===== src/rtl/alu_pipe.sv =====
// Two-stage pipelined Hack-style ALU: operand preprocessing in S1, add/and, output
// inversion and flag generation in S2, with a valid/ready handshake on both sides.
module alu_pipe #(
  parameter int WIDTH = 16,
  parameter int TAG_W = 4
) (
  input  logic             clk,
  input  logic             rst,
  input  logic             in_valid,
  output logic             in_ready,
  input  logic [WIDTH-1:0] in_x,
  input  logic [WIDTH-1:0] in_y,
  input  logic [5:0]       in_ctl,
  input  logic [TAG_W-1:0] in_tag,
  output logic             out_valid,
  input  logic             out_ready,
  output logic [WIDTH-1:0] out_data,
  output logic [TAG_W-1:0] out_tag,
  output logic [3:0]       out_flags
);

  localparam int MSB = WIDTH - 1;

  // Stage 1 state: preprocessed operands plus the control bits still needed.
  logic             s1_valid;
  logic [WIDTH-1:0] s1_x;
  logic [WIDTH-1:0] s1_y;
  logic             s1_f;
  logic             s1_no;
  logic [TAG_W-1:0] s1_tag;

  // Stage 2 state: final result, drives the out_* ports directly.
  logic             s2_valid;
  logic [WIDTH-1:0] s2_data;
  logic [3:0]       s2_flags;
  logic [TAG_W-1:0] s2_tag;

  logic s2_adv;
  logic s1_adv;

  // A stage may take new data when it is empty or its content moves on this cycle.
  assign s2_adv   = !s2_valid || out_ready;
  assign s1_adv   = !s1_valid || s2_adv;
  assign in_ready = s1_adv;

  // Zero is applied before negate on each operand.
  logic [WIDTH-1:0] pre_x;
  logic [WIDTH-1:0] pre_y;

  always_comb begin
    // NOTE: every variable gets a value before any condition so no latch is inferred.
    pre_x = in_ctl[5] ? '0 : in_x;
    pre_y = in_ctl[3] ? '0 : in_y;
    if (in_ctl[4]) pre_x = ~pre_x;
    if (in_ctl[2]) pre_y = ~pre_y;
  end

  always_ff @(posedge clk) begin
    // NOTE: sequential state uses non-blocking assignments so every register
    // samples the pre-edge values regardless of statement order.
    if (rst) begin
      // NOTE: datapath registers are cleared too, so out_* reads as zero after reset.
      s1_valid <= 1'b0;
      s1_x     <= '0;
      s1_y     <= '0;
      s1_f     <= 1'b0;
      s1_no    <= 1'b0;
      s1_tag   <= '0;
    end else if (s1_adv) begin
      s1_valid <= in_valid;
      if (in_valid) begin
        s1_x   <= pre_x;
        s1_y   <= pre_y;
        s1_f   <= in_ctl[1];
        s1_no  <= in_ctl[0];
        s1_tag <= in_tag;
      end
    end
  end

  // One extra bit on the adder captures the carry-out.
  logic [WIDTH:0]   sum;
  logic [WIDTH-1:0] core;
  logic [WIDTH-1:0] result;
  logic             carry;
  logic             ovf;

  always_comb begin
    sum    = {1'b0, s1_x} + {1'b0, s1_y};
    core   = s1_f ? sum[MSB:0] : (s1_x & s1_y);
    result = s1_no ? ~core : core;
    carry  = s1_f && sum[WIDTH];
    // Signed overflow: operands share a sign that the sum does not.
    ovf    = s1_f && (s1_x[MSB] == s1_y[MSB]) && (sum[MSB] != s1_x[MSB]);
  end

  always_ff @(posedge clk) begin
    if (rst) begin
      s2_valid <= 1'b0;
      s2_data  <= '0;
      s2_flags <= '0;
      s2_tag   <= '0;
    end else if (s2_adv) begin
      s2_valid <= s1_valid;
      if (s1_valid) begin
        s2_data  <= result;
        s2_flags <= {(result == '0), result[MSB], carry, ovf};
        s2_tag   <= s1_tag;
      end
    end
  end

  assign out_valid = s2_valid;
  assign out_data  = s2_data;
  assign out_tag   = s2_tag;
  assign out_flags = s2_flags;

endmodule


===== config.mk =====
export PLATFORM = ihp-sg13g2
export DESIGN_NAME = alu_pipe
export DESIGN_NICKNAME = d
export VERILOG_FILES = /design/src/rtl/alu_pipe.sv
export SDC_FILE = /design/constraint.sdc
export NUM_CORES = 1
export LEC_CHECK = 0
export BUFFER_PORTS_ARGS = -buffer_cell sg13g2_buf_4
export CORE_MARGIN = 20
export CORE_UTILIZATION = 40
export CTS_CLUSTER_SIZE = 7
export DETAILED_ROUTE_END_ITERATION = 10
export GPL_ROUTABILITY_DRIVEN = 0
export GPL_TIMING_DRIVEN = 1
export PLACE_DENSITY = 0.61
export SLEW_MARGIN = 40
export SYNTH_ARGS = -nofsm -noshare
export SYNTH_HDL_FRONTEND = slang
export SYNTH_SLANG_ARGS = --single-unit

===== constraint.sdc =====
create_clock -name clk -period 2.1 [get_ports clk]
set_clock_uncertainty 0.1 [all_clocks]
set_input_delay 0.42 -clock clk [delete_from_list [all_inputs] [get_ports clk]]
set_output_delay 0.42 -clock clk [all_outputs]
set_load 0.01 [all_outputs]

* After elaboration in Yosys (flattened, before gate mapping) *
Cells that the tools add are included.

word-level totals
  register bits = 64
  bits in latches = 0
  memory bits (writable) = 0
  memory bits (read-only) = 0
  input port bits = 46
  output and inout port bits = 26
  memories = 0

operators by class
  $add $sub $neg = 1
  multipliers = 0
  div/mod/pow operators = 0
  $lt $le $gt $ge = 0
  equal/unequal tests = 2
  shifts and indexed selects = 0
  muxes and demuxes = 6
  bitwise operators = 4
  reductions and logical operators = 10

operator list
  operator                                   number
  16-bit 2-to-1 mux                          6
  16-bit inverter                            3
  16-bit by 16-bit adder with 17-bit output  1
  16-bit bitwise AND                         1
  16-bit logical NOT                         1
  2-bit AND reduction                        2
  1-bit logical AND                          3
  1-bit logical NOT                          2
  1-bit logical OR                           2
  1-bit == test                              1
  1-bit != test                              1

* Logic depth before layout (Yosys ltp) *
Gate-level depths: netlist of the first run.

  depth in word-level cells = 5
  depth in mapped cells = 16
  mapped depth without buffers = 12

* Worst setup path before layout of the first run *
No wires, ideal clock.

  path type = register to register
  start = register s1_x[2]
  end = register s2_flags[3] (netlist: out_flags[3])
  arrival time = 1,888 ps
  data required time = 1,873 ps
  setup slack = -15 ps
  cell stages (with the launch flop) = 16
  buffers on the path = 3
  path through = dfrbpq_1 buf_8 a22oi_1 o21ai_1 buf_4 a21oi_2 o21ai_1 buf_4 a221oi_1 o21ai_1 nand2_2 and4_2 or4_1 mux2_1 or4_1 o21ai_1

between the ends
  longest elaborated chain between the ends = 5
  elaborated cells between the ends (all ways) = 6

ends and longest elaborated chain
  what                                                                             line    RTL
  from (decl)                                                                      26      logic [WIDTH-1:0] s1_x;
  from (signal assigned)                                                           72      s1_x <= pre_x;
  16-bit by 16-bit adder with 17-bit output or 16-bit bitwise AND (tied branches)  89, 90
  16-bit 2-to-1 mux (*)                                                            90      core = s1_f ? sum[MSB:0] : (s1_x & s1_y);
  16-bit inverter                                                                  91      result = s1_no ? ~core : core;
  16-bit 2-to-1 mux (*)                                                            91
  16-bit logical NOT (*)                                                           107     s2_flags <= {(result == '0), result[MSB], carry, ovf};
  to (signal assigned)                                                             107
  to (decl)                                                                        35      logic [3:0] s2_flags;

Every way passes the cells marked *; elsewhere a longest branch is shown, timed or not.
A chain may end at the register's enable or synchronous reset.

* Worst setup path after layout of the first run *
  start = register s1_y[7]
  end = register s2_flags[3] (netlist: out_flags[3])

between the ends
  longest elaborated chain between the ends = 5
  elaborated cells between the ends (all ways) = 6

ends and longest elaborated chain
  what                                                                             line    RTL
  from (decl)                                                                      27      logic [WIDTH-1:0] s1_y;
  from (signal assigned)                                                           73      s1_y <= pre_y;
  16-bit by 16-bit adder with 17-bit output or 16-bit bitwise AND (tied branches)  89, 90
  16-bit 2-to-1 mux (*)                                                            90
  16-bit inverter                                                                  91
  16-bit 2-to-1 mux (*)                                                            91
  16-bit logical NOT (*)                                                           107

Marked as above.

==> results of run 1 <==
area by class of cell:
| class | count | area share |
|---|---|---|
| clock buffers | 17 | 0.0647 |
| clock inverters | 1 | 0.000470 |
| inverters | 17 | 0.00830 |
| multi-input cells | 493 | 0.423 |
| flip-flops and latches | 63 | 0.268 |
| tie cells | 63 | 0.0395 |
| repair buffers | 239 | 0.197 |
synthesized netlist by cell type:
library cell | instances | area (um^2)
a21o_1 | 6 | 76.2
a21oi_1 | 53 | 481
a21oi_2 | 2 | 29.0
a221oi_1 | 15 | 218
a22oi_1 | 5 | 54.2
and2_1 | 12 | 109
and3_1 | 1 | 12.7
and4_1 | 2 | 29.0
and4_2 | 2 | 32.7
buf_1 | 34 | 247
buf_2 | 4 | 36.3
buf_4 | 8 | 116
buf_8 | 15 | 354
dfrbpq_1 | 63 | 3090
inv_1 | 16 | 87.1
inv_2 | 1 | 7.26
mux2_1 | 3 | 54.4
nand2_1 | 73 | 530
nand2_2 | 4 | 43.5
nand2b_1 | 41 | 372
nand3_1 | 6 | 54.4
nand3b_1 | 4 | 50.8
nand4_1 | 4 | 43.5
nor2_1 | 94 | 682
nor2_2 | 1 | 10.9
nor2b_1 | 3 | 27.2
nor3_1 | 54 | 490
nor3_2 | 2 | 32.7
nor4_1 | 7 | 76.2
o21ai_1 | 27 | 245
or2_1 | 5 | 45.4
or2_2 | 1 | 10.9
or3_1 | 5 | 63.5
or4_1 | 3 | 43.5
tiehi | 1 | 7.26
xnor2_1 | 47 | 682
xor2_1 | 11 | 160
tightest hold or removal path: cells and delay by family, from the launching register on:
family	cells	cell delay, ns
AOI/OAI and AO/OA	1	0.05
DFF	1	0.17
and+or+nand+nor	1	0.03
per-layer routing:
metal | track usage | vias up | share of wire
Metal3 | 0.108 | 91 | 0.40
Metal1 | - | 2605 | -
Metal4 | 0 | 0 | 0.025
Metal5 | 0 | - | 0
Metal2 | 0.189 | 2077 | 0.57
power by group through the flow:
| stage | registers [uW] | logic, uW | clock network [uW] |
|---|---|---|---|
| after CTS | 1760 | 578 | 1610 |
| after global routing | 1770 | 658 | 1660 |
| final | 1760 | 592 | 1580 |
| after detailed placement | 1770 | 543 | 0 |
| after global placement | 1770 | 533 | 0 |
| after floorplan | 1750 | 397 | 0 |
stage by stage:
stage	cell area, um^2	hold slack (ns)	setup TNS [ns]	std cells	util
3_3_place_gp	10500	0.183	-0.290	846	0.496
3_5_place_dp	10500	0.184	-0.791	846	0.496
2_1_floorplan	9160	0.173	0	697	-
6_report	11600	0.185	-0.423	893	0.549
5_1_grt	11600	0.161	-1.79	893	0.549
4_1_cts	11500	0.167	-0.111	889	0.545
worst min path at each step:
stage,start,end,slack (ns),depth (start not counted)
floorplan,s1_tag[0],out_tag[0],0.17,2
global placement,s1_tag[1],out_tag[1],0.18,2
detailed placement,s1_tag[1],out_tag[1],0.18,2
CTS,rst,out_tag[1],0.17,2
global route,rst,out_tag[1],0.16,2
finish,s1_tag[1],out_tag[1],0.19,2
flip-flops by register name, summed over array words and instances, names as in the netlist:
| name | cells |
|---|---|
| out_data | 15 |
| out_flags | 4 |
| out_tag | 4 |
| out_valid | 1 |
| s1_f | 1 |
| s1_no | 1 |
| s1_tag | 4 |
| s1_valid | 1 |
| s1_x | 16 |
| s1_y | 16 |
repair_timing:
item,4_1_cts,5_1_grt
setup endpoints to repair,8,10
resized for setup,25,12
setup buffers,25,8
pin swaps,23,23
kinds of logic after synthesis:
group           after synthesis  share of synthesized area
buf+inv                      78                     0.0974
other cells                   1                   0.000834
compound gates              108                      0.127
mux                           3                    0.00626
simple gates                324                      0.317
xor+xnor                     58                     0.0968
flops                        63                      0.355
==> results.cfg, run 1 <==
[critical_path]
rr_worst_depth = 16
startpoint = s1_y[7]
r2r-start = s1_y[7]
cp_slowest_stage_delay_ns = 0.24
crit_fanout = 8
slowest_stage = or4_1
cp_num_cells = 16
cp.required_ns = 2.16
r2r_end = out_flags[3]
cp_cell_sequence = buf_1 -> xnor2_1 -> buf_1 -> nor2_2 -> nand4_1 -> o21ai_1 -> buf_2 -> a221oi_1 -> o21ai_1 -> buf_1 -> and2_1 -> nor4_2 -> or4_1 -> mux2_1 -> or4_1 -> o21ai_1
cp.arrival_ns = 2.35
crit_path_end_kind = register
crit_path_end = out_flags[3]
cp_num_buf_inv = 4
cp-start-kind = register
ff2ff_setup_slack_ns = -0.19
critPathKind = reg2reg
cp_top_family = simple AND/OR/NAND/NOR gates

[cts]
clockBufferDepth = 2
postCtsHoldBufs = 0
clkTransAtPathRegs_ns = 0.03
insertion_delay_ns = 0.29
cts_sinks = 63
numCtsBuffers = 17
cts-root-buf = buf_8
htree_levels = 4
tritoncts = built

[outcome]
status = complete, but fails checks
violations = fanout limit, setup timing

[drt]
wirelength_metal2_mm = 10.5
vias_per_cell = 5.34
drt-pass1-iter-count = 6
drtIter0Drc = 192
drc = 0
wl_metal3_mm = 7.34
vias = 4773
final_antenna_net_count = 0
routed_wl_mm = 18.3
dr_wl_metal4_um = 448
drt-wirelength-per-cell_um = 20.5

[pwr]
power_density_nw_per_um2 = 339
p_sw_uw = 796
power_uw = 3930
seqPwrFrac = 0.448
p_int_uw = 3140
clkPwrFrac = 0.402
ir_worst_vdd_v = 0.00574
p_leak_uw = 0.658
comb_power_share = 0.151
switching_share = 0.202

[sta]
hold_viol = 0
maxSlewViolCount = 0
fmax_mhz = 437
period_share = 1.09
drv_fanout = 1
setup_slack_ns = -0.190
rsz0062_at_grt = yes
setup_viol = 6
tightest_slew_ns = 0.226
worst_slew_margin_rel = 0.910
finalCriticalPeriod_ns = 2.29

[cells_and_area]
final_net_count = 940
final_cell_mix = buf_1 (154), nor2_1 (92), buf_4 (72)
final_common_cell = buf_1
multiInputGateArea_um2 = 4900
syn2layout_area_growth_pct = 33.2
antenna_cells = 0
fillers = 1238
drive_gt1_frac = 0.163
seq_area_um2 = 3100

[synthesis]
yosysSeqAreaShare = 0.355
syn_avg_cell_area_um2 = 13.7
ys_ff_latch = 63
yosysWarnings = 1
synth.distinct_cells = 37
synth_area_um2 = 8700
synth_cells = 635

[die]
rows = 38
core-area_um2 = 21100
die_area_um2 = 35100
die_width_um = 187
start_util = 0.412
nWellTaps = 0
ios = 72
fp.dieH_um = 187

[grt]
first_global_vias = 4940
grt_max_degree = 17
antenna_found_initial = 0
grt_pass1_wl_mm = 30.2
grt_overflow = 0
track_usage = 0.0718

[placed_design]
numPortBuffers = 71
dp_hpwl_mm = 14.8
post-place-ws_ns = -0.202

[job]
cap_violations = 0

[hold_path]
hold_class = reg2reg
No activity file was read; power rests on OpenSTA's default activity.
==> inputs of run 2 (changes only) <==
--- a/config.mk
+++ b/config.mk
@@ -12,7 +12,7 @@
 export DETAILED_ROUTE_END_ITERATION = 10
 export GPL_ROUTABILITY_DRIVEN = 0
 export GPL_TIMING_DRIVEN = 1
-export PLACE_DENSITY = 0.61
+export PLACE_DENSITY = 0.59
 export SLEW_MARGIN = 40
 export SYNTH_ARGS = -nofsm -noshare
 export SYNTH_HDL_FRONTEND = slang
==> constraint.sdc (replaced) <==
create_clock -name clk -period 2.8 [get_ports clk]
set_clock_uncertainty 0.1 [all_clocks]
set_input_delay 0.56 -clock clk [delete_from_list [all_inputs] [get_ports clk]]
set_output_delay 0.56 -clock clk [all_outputs]
set_load 0.01 [all_outputs]
==> run 2 against run 1 <==
Via count down 7.9%; highest routed layer unchanged; cell count down 12%; sequential power down 25%; sequential share of layout area up 2.3 points; sequential cell count unchanged; routed wire length down 4.7%; die area unchanged; count of clock-buffer cells in the layout unchanged; register-to-register slack better by 0.39 ns; critical endpoint unchanged; largest cell class unchanged; non-clock buffer count down 110; critical path type unchanged; core utilization down 4.6 points; global-route usage down 0.33 points; the flow finishes with violations (fanout limit).
==> results.cfg, run 2 (synthesis results as in run 1) <==
[die]
nWellTaps = 0
fp.dieH_um = 187
start_util = 0.412
rows = 38
die_area_um2 = 35100
core-area_um2 = 21100
ios = 72
die_width_um = 187

[critical_path]
cp_top_family = compound AO/OA/AOI/OAI gates
path_common_cell = o21ai_1
crit_fanout = 5
r2r_end = out_flags[3]
crit_path_end = out_flags[3]
cp.required_ns = 2.87
critPathKind = reg2reg
cp_num_cells = 13
crit_path_end_kind = register
cp_num_buf_inv = 1
cp_slowest_stage_delay_ns = 0.32
cp-start-kind = register
r2r-start = s1_x[0]
startpoint = s1_x[0]
cp_cell_sequence = nand2_2 -> o21ai_1 -> a21oi_1 -> o21ai_1 -> buf_1 -> a221oi_1 -> nor4_1 -> a21o_1 -> a221oi_1 -> nor3_1 -> xor2_1 -> or4_1 -> o21ai_1
rr_worst_depth = 13
ff2ff_setup_slack_ns = 0.20
cp.arrival_ns = 2.67
slowest_stage = nor4_1

[cts]
htree_levels = 4
clockBufferDepth = 2
numCtsBuffers = 17
cts_setup_buffers = 0
ctsResizeCount = 0
insertion_delay_ns = 0.30
postCtsHoldBufs = 0
clkTransAtPathRegs_ns = 0.03
cts-root-buf = buf_8
cts_sinks = 63
tritoncts = built

[drt]
drt-pass1-iter-count = 4
drc = 0
vias_per_cell = 5.61
drtIter0Drc = 159
vias = 4396
drt-wirelength-per-cell_um = 22.2
final_antenna_net_count = 0
routed_wl_mm = 17.4

[cells_and_area]
fin_util = 0.503
syn2layout_area_growth_pct = 22.0
fillers = 1282
final_cell_mix = nor2_1 (94), nand2_1 (73), buf_4 (71)
drive_gt1_frac = 0.135
final_common_cell = nor2_1
antenna_cells = 0
final_net_count = 830

[grt]
track_usage = 0.0685
grt_pass1_wl_mm = 28.6
antenna_found_initial = 0
grt_max_degree = 17
first_global_vias = 4601
grt_overflow = 0

[sta]
rsz0062_at_grt = no
tightest_slew_ns = 0.328
maxSlewViolCount = 0
finalCriticalPeriod_ns = 2.60
worst_slew_margin_rel = 0.869
fmax_mhz = 385
setup_tns_ns = 0
hold_viol = 0
drv_fanout = 1
setup_viol = 0
period_share = 0.927

[hold_path]
hold_class = reg2reg

[placed_design]
dp_hpwl_mm = 14.2
numPortBuffers = 71

[pwr]
p_leak_uw = 0.709
ir_worst_vdd_v = 0.00588
power_density_nw_per_um2 = 271

[outcome]
violations = fanout limit
status = complete, but fails checks

[job]
cap_violations = 0
==> run 2: changes by cell type in the layout (fill, tap and decap cells not counted), moves of 5 or more <==
cell,previous run,this run
buf_2,13,5
nor4_2,5,0
dfrbpq_2,8,0
a21oi_1,44,53
nor4_1,2,7
dfrbpq_1,55,63
a21oi_2,11,2
buf_1,154,53
==> run 2: worst min-delay path by stage <==
stage                      start           end  slack, ns  cells past startpoint
global placement       s1_tag[0]    out_tag[0]       0.18                      2
finish              out_flags[0]  out_flags[0]       0.19                      2
CTS                  out_data[4]   out_data[4]       0.20                      2
detailed placement   out_data[4]   out_data[4]       0.19                      2
floorplan              s1_tag[0]    out_tag[0]       0.17                      2
global route        out_flags[0]  out_flags[0]       0.21                      2
==> run 2: worst register-to-register path, delay by kind of cell (launching register included) <==
kind	cells	stage delay [ns]
AOI/OAI and AO/OA	7	1.09
xor gates and xnor gates	1	0.12
buffers and inverters	1	0.18
DFF	1	0.22
and+or+nand+nor	4	0.77
==> run 2: per-layer routing <==
metal,part of all wire,wire length (um),global-route usage,vias up
Metal5,0,0,0,-
Metal4,0.028,489,0,0
Metal3,0.42,7270,0.105,84
Metal2,0.55,9660,0.178,1926
Metal1,-,-,-,2386
==> run 2: through the flow <==
step	instance area (um^2)	std cells	power, uW	worst slack [ns]	hold slack [ns]
6_report	10600	783	2880	0.204	0.193
4_1_cts	10600	780	2900	0.104	0.200
5_1_grt	10600	783	2990	0.00592	0.210
2_1_floorplan	9150	697	1610	0.685	0.173
3_3_place_gp	9830	762	1690	0.214	0.181
3_5_place_dp	9830	762	1700	0.110	0.190
==> run 2: report_power, final <==
part | switching (uW) | internal [uW]
logic | 197 | 168
clock network | 334 | 854
registers | 41.3 | 1280
total | 572 | 2310
==> run 2: layout make-up <==
cell class / count / area, um^2 / share of cell area
Multi-Input combinational cell: 493 / 4760 / 0.448
Tie cell: 63 / 457 / 0.0431
Clock inverter: 1 / 5.44 / 0.000513
Timing Repair Buffer: 129 / 1460 / 0.138
Sequential cell: 63 / 3090 / 0.291
Inverter: 17 / 94.3 / 0.00889
Clock buffer: 17 / 749 / 0.0706
